$ cat config.mk
export PLATFORM = ihp-sg13g2
export DESIGN_NAME = keypad_scanner
export DESIGN_NICKNAME = d
export VERILOG_FILES = /design/src/rtl/keypad_scanner.sv
export SDC_FILE = /design/constraint.sdc
export NUM_CORES = 1
export LEC_CHECK = 0
export ABC_CLOCK_PERIOD_IN_PS = 1560
export BUFFER_PORTS_ARGS = -buffer_cell sg13g2_buf_2
export CAP_MARGIN = 20
export CORE_MARGIN = 22
export CORE_UTILIZATION = 31
export DETAILED_ROUTE_END_ITERATION = 12
export HOLD_SLACK_MARGIN = 0.08
export SLEW_MARGIN = 30
export SYNTH_ARGS = -nofsm -noshare
export SYNTH_HDL_FRONTEND = slang
export SYNTH_SLANG_ARGS = --single-unit
$ cat constraint.sdc
create_clock -name R_clk_1000HZ -period 1.56 [get_ports R_clk_1000HZ]
set_clock_uncertainty 0.1 [all_clocks]
set_input_delay 0.312 -clock R_clk_1000HZ [delete_from_list [all_inputs] [get_ports R_clk_1000HZ]]
set_output_delay 0.312 -clock R_clk_1000HZ [all_outputs]
set_load 0.1 [all_outputs]
$ cat src/rtl/keypad_scanner.sv
// 4x4 active-low matrix keypad scanner with per-key press/release debounce.
// Tracks a single key at a time and reports press/release events as pulses.
module keypad_scanner #(
  parameter int unsigned DEBOUNCE_CNT = 20
) (
  input  logic       R_clk_1000HZ,
  input  logic       I_rst_n,
  input  logic [3:0] I_col,
  output logic [3:0] O_row,
  output logic [3:0] O_key_code,
  output logic       O_key_valid,
  output logic       O_key_held,
  output logic       O_key_release,
  output logic [1:0] dbg_state
);

  // Event handshake: O_key_valid and O_key_release are single-cycle pulses with
  // no back-pressure; O_key_code is stable from the valid pulse until the next
  // accepted press, and O_key_held is high from press to release acceptance.

  typedef enum logic [1:0] {
    SCAN       = 2'd0,
    DB_PRESS   = 2'd1,
    HELD       = 2'd2,
    DB_RELEASE = 2'd3
  } state_t;

  localparam logic [7:0] CNT_LAST = 8'(DEBOUNCE_CNT - 1);

  state_t     state, state_n;
  logic [3:0] col_m, col_s;
  logic [1:0] row_idx, row_n;
  logic [1:0] phase, phase_n;
  logic [1:0] col_idx, col_idx_n;
  logic [7:0] cnt, cnt_n;
  logic [3:0] code_n;
  logic       valid_n, held_n, release_n;
  logic [1:0] low_idx;
  logic       key_low;

  always_ff @(posedge R_clk_1000HZ or negedge I_rst_n) begin
    if (!I_rst_n) begin
      col_m <= 4'hF;
      col_s <= 4'hF;
    end else begin
      col_m <= I_col;
      col_s <= col_m;
    end
  end

  // Lowest-numbered low column wins when several keys share the row.
  always_comb begin
    low_idx = 2'd3;
    if (!col_s[0])      low_idx = 2'd0;
    else if (!col_s[1]) low_idx = 2'd1;
    else if (!col_s[2]) low_idx = 2'd2;
  end

  assign key_low = ~col_s[col_idx];

  always_comb begin
    state_n   = state;
    row_n     = row_idx;
    phase_n   = phase;
    col_idx_n = col_idx;
    cnt_n     = cnt;
    code_n    = O_key_code;
    valid_n   = 1'b0;
    held_n    = O_key_held;
    release_n = 1'b0;
    case (state)
      SCAN: begin
        phase_n = phase + 2'd1;
        if (phase == 2'd3) begin
          if (col_s == 4'hF) begin
            row_n = row_idx + 2'd1;
          end else begin
            col_idx_n = low_idx;
            state_n   = DB_PRESS;
            cnt_n     = 8'd1;
          end
        end
      end
      DB_PRESS: begin
        if (key_low) begin
          if (cnt >= CNT_LAST) begin
            state_n = HELD;
            cnt_n   = 8'd0;
            code_n  = {row_idx, col_idx};
            valid_n = 1'b1;
            held_n  = 1'b1;
          end else begin
            cnt_n = cnt + 8'd1;
          end
        end else begin
          state_n = SCAN;
          row_n   = row_idx + 2'd1;
          phase_n = 2'd0;
          cnt_n   = 8'd0;
        end
      end
      HELD: begin
        if (!key_low) begin
          state_n = DB_RELEASE;
          cnt_n   = 8'd1;
        end
      end
      DB_RELEASE: begin
        if (!key_low) begin
          if (cnt >= CNT_LAST) begin
            state_n   = SCAN;
            row_n     = row_idx + 2'd1;
            phase_n   = 2'd0;
            cnt_n     = 8'd0;
            held_n    = 1'b0;
            release_n = 1'b1;
          end else begin
            cnt_n = cnt + 8'd1;
          end
        end else begin
          // Short release glitch: back to holding without any event.
          state_n = HELD;
          cnt_n   = 8'd0;
        end
      end
      default: state_n = SCAN;
    endcase
  end

  always_ff @(posedge R_clk_1000HZ or negedge I_rst_n) begin
    if (!I_rst_n) begin
      state         <= SCAN;
      row_idx       <= 2'd0;
      phase         <= 2'd0;
      col_idx       <= 2'd0;
      cnt           <= 8'd0;
      O_row         <= 4'b1110;
      O_key_code    <= 4'd0;
      O_key_valid   <= 1'b0;
      O_key_held    <= 1'b0;
      O_key_release <= 1'b0;
    end else begin
      state         <= state_n;
      row_idx       <= row_n;
      phase         <= phase_n;
      col_idx       <= col_idx_n;
      cnt           <= cnt_n;
      O_row         <= ~(4'b0001 << row_n);
      O_key_code    <= code_n;
      O_key_valid   <= valid_n;
      O_key_held    <= held_n;
      O_key_release <= release_n;
    end
  end

  assign dbg_state = state;

endmodule
Yosys cells after proc, flatten, opt, wreduce, memory -nomap -nowiden
Index checks and enable logic that the tools add are counted.
{"block": "word_totals", "ff_bits": 35, "in_bits": 6, "out_inout_bits": 13, "wordCells": 84}
{"block": "classes", "n_addsub": 3, "magnitude_cmp": 2, "eq_ne": 15, "shifts": 1, "muxes": 39, "bitwise": 3, "n_reduce_logical": 9}
{"op": "8-bit 2-to-1 mux", "n": 6}
{"op": "2-bit 2-to-1 mux", "n": 16}
{"op": "8-bit one-hot mux with 4 select lines", "n": 1}
{"op": "2-bit inequality test (second input constant)", "n": 8}
{"op": "2-bit one-hot mux with 3 select lines", "n": 2}
{"op": "1-bit 2-to-1 mux", "n": 11}
{"op": "5-bit AND reduction", "n": 2}
{"op": "3-bit AND reduction", "n": 3}
{"op": "8-bit by 1-bit adder with 8-bit output (second input constant)", "n": 1}
{"op": "8-bit by 5-bit greater-or-equal comparator with 1-bit output (second input constant)", "n": 1}
{"op": "2-bit one-hot mux with 4 select lines", "n": 1}
{"op": "2-bit == test (second input constant)", "n": 3}
{"op": "3-bit inequality test (second input constant)", "n": 2}
{"op": "2-bit by 1-bit adder with 2-bit output (second input constant)", "n": 2}
{"op": "4-bit == test (second input constant)", "n": 1}
{"op": "4-bit inverter", "n": 1}
{"op": "4-bit AND reduction", "n": 1}
{"op": "1-bit by 2-bit << shifter with 4-bit output (first input constant)", "n": 1}
{"op": "2-bit by 3-bit < comparator with 1-bit output (second input constant)", "n": 1}
{"op": "3-bit nonzero test", "n": 1}
{"op": "1-bit binary-select mux with 2-bit select", "n": 1}
{"op": "2-bit by 1-bit == test with 1-bit output (second input constant)", "n": 1}
{"op": "2-bit logical NOT", "n": 1}
{"op": "1-bit inverter", "n": 2}
{"op": "2 further kinds", "n": 2}

Longest topological paths before layout
Gate-level depths: netlist (run 1).
{"block": "logic_depth", "depth_word": 6, "depth_mapped": 6}

Least setup slack after synthesis (run 1)
Ideal clock, no wire load.
{"block": "synth_timing", "path_type": "reg2reg", "startpoint": "reg state[1] (netlist: dbg_state[1])", "endpoint": "reg O_row[2]", "arrival_time_ps": 1236, "t_required_ps": 1338, "setup_slack_ps": 102, "path_stages_with_launch": 6, "n_path_buf": 0, "cell_sequence": "dfrbpq_1 inv_1 nor3_1 nor3_1 nor2_2 mux2_1"}
{"block": "synth_between", "elab_chain_cells": 4, "elab_cells_between_ends": 6, "classes_between": "eq/ne (2); shift (1); mux (1); bitwise (1); reduce/logical (1)"}
{"element": "from (decl)", "line": "30", "rtl": "state_t state, state_n;"}
{"element": "from (signal assigned)", "line": "143", "rtl": "state <= state_n;"}
{"element": "2-bit == test (tied with other cells)", "line": "71", "rtl": "case (state)"}
{"element": "2-bit one-hot mux with 3 select lines (*)", "line": "71"}
{"element": "1-bit by 2-bit << shifter with 4-bit output (*)", "line": "148", "rtl": "O_row <= ~(4'b0001 << row_n);"}
{"element": "4-bit inverter (*)", "line": "148"}
{"element": "to (signal assigned)", "line": "148"}
{"element": "to (decl)", "line": "9", "rtl": "output logic [3:0] O_row,"}
Every way passes the cells marked *; elsewhere a longest branch is shown, timed or not.
A chain may end at the register's enable or synchronous reset.

Worst setup path in the final report (run 1)
{"block": "layout_timing", "startpoint": "reg col_idx[0]", "endpoint": "reg cnt[3]"}
{"block": "layout_between", "elab_chain_cells": 4, "elab_cells_between_ends": 7, "classes_between": "eq/ne (1); mux (5); reduce/logical (1)"}
{"element": "from (decl)", "line": "34", "rtl": "logic [1:0] col_idx, col_idx_n;"}
{"element": "from (signal assigned)", "line": "146", "rtl": "col_idx <= col_idx_n;"}
{"element": "1-bit binary-select mux with 2-bit select (*)", "line": "59", "rtl": "assign key_low = ~col_s[col_idx];"}
{"element": "1-bit 2-to-1 mux (implied by the code) (*)", "line": "59"}
{"element": "8-bit 2-to-1 mux (tied with other cells)", "line": "109", "rtl": "if (!key_low) begin"}
{"element": "8-bit one-hot mux with 4 select lines or 3-bit AND reduction (tied branches)"}
{"element": "to (signal assigned)", "line": "147", "rtl": "cnt <= cnt_n;"}
{"element": "to (decl)", "line": "35", "rtl": "logic [7:0] cnt, cnt_n;"}
Every way passes the cells marked *; elsewhere a longest branch is shown, timed or not. The select of a mux whose other input is x is not followed.

==> results of run 1 <==
cell usage in the layout (no fill, tap or decap), types with 2 or more instances in the layout:
cell type / Yosys / final
a21oi_1: 2 / 2
nand3_1: 3 / 3
a22oi_1: 3 / 3
or2_1: 2 / 2
mux2_1: 9 / 9
and2_1: 3 / 3
nand3b_1: 2 / 2
inv_1: 13 / 13
nor3_1: 6 / 6
nand2b_1: 3 / 3
xnor2_1: 3 / 3
nand2_1: 6 / 6
buf_1: 1 / 7
o21ai_1: 11 / 11
a21o_1: 3 / 3
nor2_1: 4 / 4
buf_2: 0 / 18
nor2b_1: 5 / 5
dlygate4sd3_1: 0 / 2
dfrbpq_1: 32 / 32
buf_4: 2 / 9
mux2_2: 2 / 2
metal layers:
metal	wire (um)	global-route usage, %
Metal2	1790	7.40
Metal3	1810	5.29
Metal4	78	0
Metal5	0	0
cells in the mapped netlist:
cell / number
buf_4: 2
mux4_1: 1
o21ai_1: 11
dfrbpq_1: 32
buf_1: 1
nor4_1: 1
and2_1: 3
mux2_1: 9
a21o_1: 3
nor3_1: 6
nand2b_2: 1
a22oi_1: 3
a21oi_1: 2
nor2_2: 1
inv_1: 13
nand2b_1: 3
nor2b_1: 5
mux2_2: 2
nor2_1: 4
or2_1: 2
nand3_1: 3
xor2_1: 1
nand3b_1: 2
xnor2_1: 3
and3_1: 1
nand2_1: 6
sequential cells by signal, indices dropped and copies added, names as in the netlist, 4 cells and up:
name        count
O_key_code      4
col_s           4
cnt             5
col_m           4
O_row           4
worst paths after layout:
kind / from / end / slack (ns) / cells past startpoint
min: col_m[0]$_DFF_PN1_ / col_s[0]$_DFF_PN1_ / 0.09 / 0
max in group asynchronous: I_rst_n / O_key_held$_DFFE_PN0P_ / 0.82 / 2
max reg2reg: col_idx[0]$_DFFE_PN0P_ / cnt[3]$_DFFE_PN0P_ / 0.14 / 5
min reg2reg: col_m[0]$_DFF_PN1_ / col_s[0]$_DFF_PN1_ / 0.09 / 0
max: col_idx[0]$_DFFE_PN0P_ / cnt[3]$_DFFE_PN0P_ / 0.14 / 5
min in group asynchronous: I_rst_n / col_idx[0]$_DFFE_PN0P_ / 0.24 / 1
area by class of cell:
cell class / count / share of cell area (%)
flip-flops and latches: 32 / 55.0
repair buffers: 27 / 8.66
inverters: 13 / 2.48
clock buffers: 9 / 4.58
multi-input cells: 73 / 29.3
power by group:
part | switching, mW | total (mW) | internal (mW)
combinational | 0.401 | 0.669 | 0.267
sequential | 0.0877 | 1.42 | 1.33
clock | 0.187 | 0.398 | 0.210
per-stage QoR:
step                      power, mW  hold WS, ns
after floorplan                1.98       0.0836
after global placement         2.08       0.0856
after detailed placement       2.10       0.0842
after CTS                      2.50       0.0866
after global routing           2.60       0.0825
final                          2.49       0.0892
logic make-up after synthesis:
group	synth area share (%)
buffers and inverters	4.27
XOR/XNOR	2.31
AND/OR/NAND/NOR	13.8
AO/OA/AOI/OAI	7.52
flip-flops	62.5
multiplexers	9.62
repair_timing:
action,4_1_cts,5_1_grt
gates resized for setup,0,0
endpoints found under the hold margin,0,2
hold buffers,0,2
critical path, stage by stage (launching register included):
cell and delay, ns:
dfrbpq_1 0.22, mux4_1 0.34, xnor2_1 0.10, nand3_1 0.25
o21ai_1 0.16, a21o_1 0.13
==> results.yml, run 1 <==
route:
  viasPerCell: 5.99
  dr.pass1.iters: 4
  drc: 0
  wl_per_cell_um: 23.9
  ant_nets: 0
  routed_wl_mm: 3.68
  drt_iter0_drc: 48
  vias: 923
yosys:
  synth-seq-area-share_pct: 62.5
  synth.distinct_cells: 26
  synth.top_cell.area_share_pct: 62.5
  synth_fp_nets: 127
  synth_warnings: 1
  syn-instance-count: 121
  synth_area_per_cell_sq_um: 20.7
  syn_area_sq_mm: 0.00251
  synth-seq-cells: 32
  synth_top_cell_by_area: "dfrbpq_1"
  synth_top_cells_by_area: "dfrbpq_1, mux2_1, o21ai_1"
timing:
  fin_crit_ns: 1.42
  finalWorstSetupSlack_ns: 0.143
  rsz0062_at_grt: "false"
  maxSlewHeadroom_pct: 89.7
  slew_viol_final: 0
  hold_violations: 0
  max_freq_mhz: 706
  tightestPinTransition_ns: 0.258
  fin_setup_tns_ns: 0
  post-route-period-util_pct: 90.8
  drv_fanout: 0
  setup_viol: 0
floorplan:
  die_y_um: 134
  ios: 19
  rows: 23
  dieWidth_um: 134
  dieArea_sq_mm: 0.0179
  taps: 0
  start_util_pct: 32.2
  core_sq_mm: 0.00780
worst_setup_path:
  worstSetupPathType: "flop to flop"
  crit_required_ns: 1.57
  cp_max_fo: 8
  critPathLaunchType: "flop"
  cp-end-kind: "flop"
  cp_data_arrival_time_ns: 1.42
clock_network:
  clk_latency_ns: 0.22
  clk_pin_slew_ns: 0.04
  cts_sinks: 32
  cts.root.buffer_cell: "buf_4"
  postCtsSetupBuffers: 0
  cts_buffers: 9
  cts_buffer_depth: 2
  h-tree-depth: 3
  tritoncts: "built"
place:
  gp_congestion: 0.506
  dp_hpwl_mm: 2.76
  placed_area_sq_mm: 0.00269
  pre_cts_ws_ns: 0.155
  portBuffers: 18
  dpl.cell_count: 143
final_layout:
  nFillCells: 498
  final_layout_size_suffix_gt1_share_pct: 20.1
  final_cells: 154
  nets: 162
  syn_to_final_growth_pct: 13.6
  final_util_pct: 36.5
  seq_area_sq_mm: 0.00157
  multi_input_area_sq_um: 835
  n_antenna_cell: 0
  fin_area_sq_mm: 0.00285
grt:
  grt_use_total_pct: 3.11
  gr-total-overflow: 0
  grt_max_degree: 9
  first_global_vias: 932
  antenna_found_initial: 0
  grt_pass1_wl_mm: 5.79
power:
  leakagePower_nw: 323
  ir_drop_uv: 3160
  powerDensity_mw_per_mm2: 873
run:
  maxCapViolCount: 0
min_path:
  min_path_type: "flop to flop"
outcome:
  outcome: "finished clean"
Power figures use the tool's default switching activity.
==> inputs of run 2 (changes only) <==
- CORE_ASPECT_RATIO: not set -> 1.2
==> results.yml, run 2 (synthesized netlist as in run 1, its figures left out) <==
final_layout:
  largest_register_ffs: 5
  final_layout_size_suffix_gt1_share_pct: 20.3
  final_common_cell: "dfrbpq_1"
  largest_register: "cnt"
  nets: 161
  mostFrequentLayoutCells: "dfrbpq_1, buf_2, inv_1"
  syn_to_final_growth_pct: 12.6
  final_util_pct: 36.6
  n_antenna_cell: 0
route:
  drt_iter0_drc: 75
  vias: 905
  drc: 0
  viasPerCell: 5.92
  dr.pass1.iters: 4
  ant_nets: 0
  wl_per_cell_um: 23.0
  routed_wl_mm: 3.52
clock_network:
  tritoncts: "built"
  cts_sinks: 32
  cts-hold-fix-buffers: 0
  cts.root.buffer_cell: "buf_4"
  clk_pin_slew_ns: 0.03
  clk_latency_ns: 0.21
  cts_buffer_depth: 2
  cts_resized: 0
  postCtsSetupBuffers: 0
  cts_buffers: 9
  h-tree-depth: 3
timing:
  maxSlewHeadroom_pct: 89.8
  fin_crit_ns: 1.42
  setup_viol: 0
  max_freq_mhz: 703
  hold_violations: 0
  rsz0062_at_grt: "false"
  slew_viol_final: 0
  tightestPinTransition_ns: 0.256
  post-route-period-util_pct: 91.2
  fin_setup_tns_ns: 0
  drv_fanout: 0
grt:
  grt_max_degree: 9
  use_metal3_pct: 4.78
  grt_use_total_pct: 2.97
  use_metal2_pct: 7.43
  gr-total-overflow: 0
  grtUsagemetal4_pct: 0
  grt_pass1_wl_mm: 5.73
  busiest_layer: "Metal2"
  first_global_vias: 898
  antenna_found_initial: 0
power:
  ir_drop_uv: 2880
  total_power_mw: 2.46
  powerDensity_mw_per_mm2: 872
  leakagePower_nw: 317
floorplan:
  rows: 25
  die_y_um: 143
  dieWidth_um: 126
  ios: 19
  core_sq_mm: 0.00771
  dieArea_sq_mm: 0.0180
  start_util_pct: 32.5
  taps: 0
worst_setup_path:
  timing.rr.end: "cnt[1]$_DFFE_PN0P_"
  worst_r2r_path_depth: 5
  cp-end-kind: "flop"
  cp_max_fo: 8
  critPathLaunchType: "flop"
  cp-endpoint: "cnt[1]$_DFFE_PN0P_"
  crit_start: "col_idx[0]$_DFFE_PN0P_"
  worstSetupPathType: "flop to flop"
  cp_data_arrival_time_ns: 1.41
  r2r_start: "col_idx[0]$_DFFE_PN0P_"
  r2r_setup_slack_ns: 0.14
  crit_required_ns: 1.55
outcome:
  outcome: "finished clean"
place:
  gp_congestion: 0.504
  dp_hpwl_mm: 2.82
  portBuffers: 18
min_path:
  min_path_type: "flop to flop"
run:
  maxCapViolCount: 0
-- run 2: worst min-delay path by stage --
| stage | slack, ns | to | start | cells past startpoint |
|---|---|---|---|---|
| after floorplan | 0.08 | col_s[0]$_DFF_PN1_ | col_m[0]$_DFF_PN1_ | 0 |
| after global placement | 0.08 | col_s[0]$_DFF_PN1_ | col_m[0]$_DFF_PN1_ | 0 |
| after detailed placement | 0.08 | col_s[0]$_DFF_PN1_ | col_m[0]$_DFF_PN1_ | 0 |
| after CTS | 0.09 | col_s[0]$_DFF_PN1_ | col_m[0]$_DFF_PN1_ | 0 |
| after global routing | 0.08 | col_m[0]$_DFF_PN1_ | I_col[0] | 2 |
| final | 0.09 | col_s[0]$_DFF_PN1_ | col_m[0]$_DFF_PN1_ | 0 |
-- run 2: per-stage QoR --
| stage | std cells | cell area, sq um | setup WS [ns] | hold slack, ns |
|---|---|---|---|---|
| 3_3_place_gp | 144 | 2690 | 0.225 | 0.0849 |
| 5_1_grt | 153 | 2830 | 0.0570 | 0.0830 |
| 6_report | 153 | 2830 | 0.137 | 0.0934 |
| 2_1_floorplan | 121 | 2510 | 0.102 | 0.0836 |
| 4_1_cts | 153 | 2830 | 0.132 | 0.0937 |
| 3_5_place_dp | 144 | 2690 | 0.151 | 0.0842 |
-- run 2: worst max-delay path, stage by stage (launching register included) --
cell and delay [ns]:
dfrbpq_1 0.22, mux4_1 0.33, xnor2_1 0.10, nand3_1 0.25, o21ai_1 0.17, a21o_1 0.14
-- run 2: layer usage --
layer / wire length, um / vias up
Metal2: 1880 / 397
Metal4: 65 / 0
Metal1: - / 498
Metal3: 1580 / 10
Metal5: 0 / -
-- run 2: final cells by class --
class | instances | area, sq um
fill | 495 | 4890
sequential | 32 | 1570
multi-input combinational | 73 | 835
timing repair buffer | 26 | 221
clock buffer | 9 | 131
inverter | 13 | 70.8
-- run 2: power by group --
part,internal (mW),switching (mW)
clock,0.210,0.161
combinational,0.265,0.401
sequential,1.33,0.0898
==> inputs of run 3 (changes only) <==
- CELL_PAD_IN_SITES_DETAIL_PLACEMENT: not set -> 1
- CELL_PAD_IN_SITES_GLOBAL_PLACEMENT: not set -> 2
- PLACE_DENSITY_LB_ADDON: not set -> 0.1
==> results.yml, run 3 (synthesized netlist as in run 1, its figures left out) <==
outcome:
  outcome: "finished clean"
place:
  gp_congestion: 0.478
  placed_area_sq_mm: 0.00269
  portBuffers: 18
  pre_cts_ws_ns: 0.112
  dp_hpwl_mm: 2.94
  dpl.cell_count: 144
timing:
  post-route-period-util_pct: 84.8
  slew_viol_final: 0
  max_freq_mhz: 756
  hold_violations: 0
  finalWorstSetupSlack_ns: 0.238
  rsz0062_at_grt: "false"
  fin_crit_ns: 1.32
  setup_viol: 0
  tightestPinTransition_ns: 0.304
  whs_ns: 0.0904
  drv_fanout: 0
  maxSlewHeadroom_pct: 87.9
  fin_setup_tns_ns: 0
grt:
  grt_use_total_pct: 3.45
  gr-total-overflow: 0
  grt_max_degree: 9
  grt_pass1_wl_mm: 6.36
  first_global_vias: 972
  antenna_found_initial: 0
final_layout:
  final_cells: 157
  final_util_pct: 37.5
  fin_area_sq_mm: 0.00289
  syn_to_final_growth_pct: 15.1
  largest_register_ffs: 5
  final_layout_size_suffix_gt1_share_pct: 20.4
  final_common_cell: "dfrbpq_1"
  n_antenna_cell: 0
  mostFrequentLayoutCells: "dfrbpq_1, buf_2, inv_1"
  nets: 165
  largest_register: "cnt"
power:
  ir_drop_uv: 5090
  leakagePower_nw: 303
  total_power_mw: 2.52
  powerDensity_mw_per_mm2: 872
worst_setup_path:
  timing.rr.end: "cnt[1]$_DFFE_PN0P_"
  crit_required_ns: 1.57
  critPathSlowestCell: "mux4_1"
  cp_data_arrival_time_ns: 1.33
  slowest_delay_ns: 0.34
  cp-end-kind: "flop"
  cp_max_fo: 8
  worstSetupPathType: "flop to flop"
  crit_path_cell_trace: "mux4_1 -> xnor2_1 -> nand3_1 -> buf_4 -> o21ai_1 -> a21o_1"
  r2r_setup_slack_ns: 0.24
  critPathLaunchType: "flop"
  r2r_start: "col_idx[0]$_DFFE_PN0P_"
  worst_r2r_path_depth: 6
route:
  wl_per_cell_um: 25.6
  vias: 920
  drt_iter0_drc: 12
  ant_nets: 0
  drc: 0
  viasPerCell: 5.86
  dr.pass1.iters: 4
  routed_wl_mm: 4.01
clock_network:
  cts.root.buffer_cell: "buf_4"
  clk_latency_ns: 0.23
  cts_sinks: 32
  cts_buffer_depth: 2
  h-tree-depth: 3
  tritoncts: "built"
  cts_resized: 0
  clk_pin_slew_ns: 0.04
  cts_buffers: 9
floorplan:
  taps: 0
  rows: 25
  dieWidth_um: 126
  start_util_pct: 32.5
  die_y_um: 143
  dieArea_sq_mm: 0.0180
  core_sq_mm: 0.00771
  ios: 19
run:
  maxCapViolCount: 0
min_path:
  min_from: "col_m[3]$_DFF_PN1_"
  whs_path_depth: 0
  min_to: "col_s[3]$_DFF_PN1_"
  min_path_type: "flop to flop"
-- run 3: per-layer routing --
layer,GRT usage [%],up-vias,wire length [um],part of all wire [%]
Metal5,0,-,0,0
Metal1,-,510,-,-
Metal4,0,0,8,0.20
Metal2,9.06,408,2350,59
Metal3,5.26,2,1650,41
-- run 3: final cells by class --
class                   instances  area, sq um
clock buffers                   9          131
fillers                       530         4820
repair buffers                 30          285
inverters                      13         70.8
multi-input cells              73          835
flip-flops and latches         32         1570
-- run 3: how the worst max path moves through the flow --
stage	start	endpoint	slack, ns	cells past startpoint
2_1_floorplan	dbg_state[1]$_DFFE_PN0P_	O_row[2]$_DFF_PN1_	0.10	5
6_report	col_idx[0]$_DFFE_PN0P_	cnt[1]$_DFFE_PN0P_	0.24	6
5_1_grt	col_idx[0]$_DFFE_PN0P_	cnt[1]$_DFFE_PN0P_	0.17	6
4_1_cts	col_idx[0]$_DFFE_PN0P_	cnt[1]$_DFFE_PN0P_	0.09	5
3_3_place_gp	col_idx[0]$_DFFE_PN0P_	cnt[2]$_DFFE_PN0P_	0.17	5
3_5_place_dp	col_idx[0]$_DFFE_PN0P_	cnt[1]$_DFFE_PN0P_	0.11	5
-- run 3: repair_timing --
item,in CTS,in global routing
hold endpoints to repair,1,2
setup buffers,0,1
hold buffers,1,2
endpoints found under the setup margin,0,1
-- run 3: critical path: cells and delay by family (launching register included) --
family,cells,cell delay [ns]
buffers and inverters,1,0.12
flip-flops,1,0.22
AO/OA/AOI/OAI,2,0.21
XOR/XNOR,1,0.12
AND/OR/NAND/NOR,1,0.11
multiplexers,1,0.34
-- run 3: where the power goes --
group / total [mW] / switching (mW) / internal, mW
Combinational: 0.696 / 0.412 / 0.284
Clock: 0.403 / 0.192 / 0.210
Sequential: 1.42 / 0.0863 / 1.33
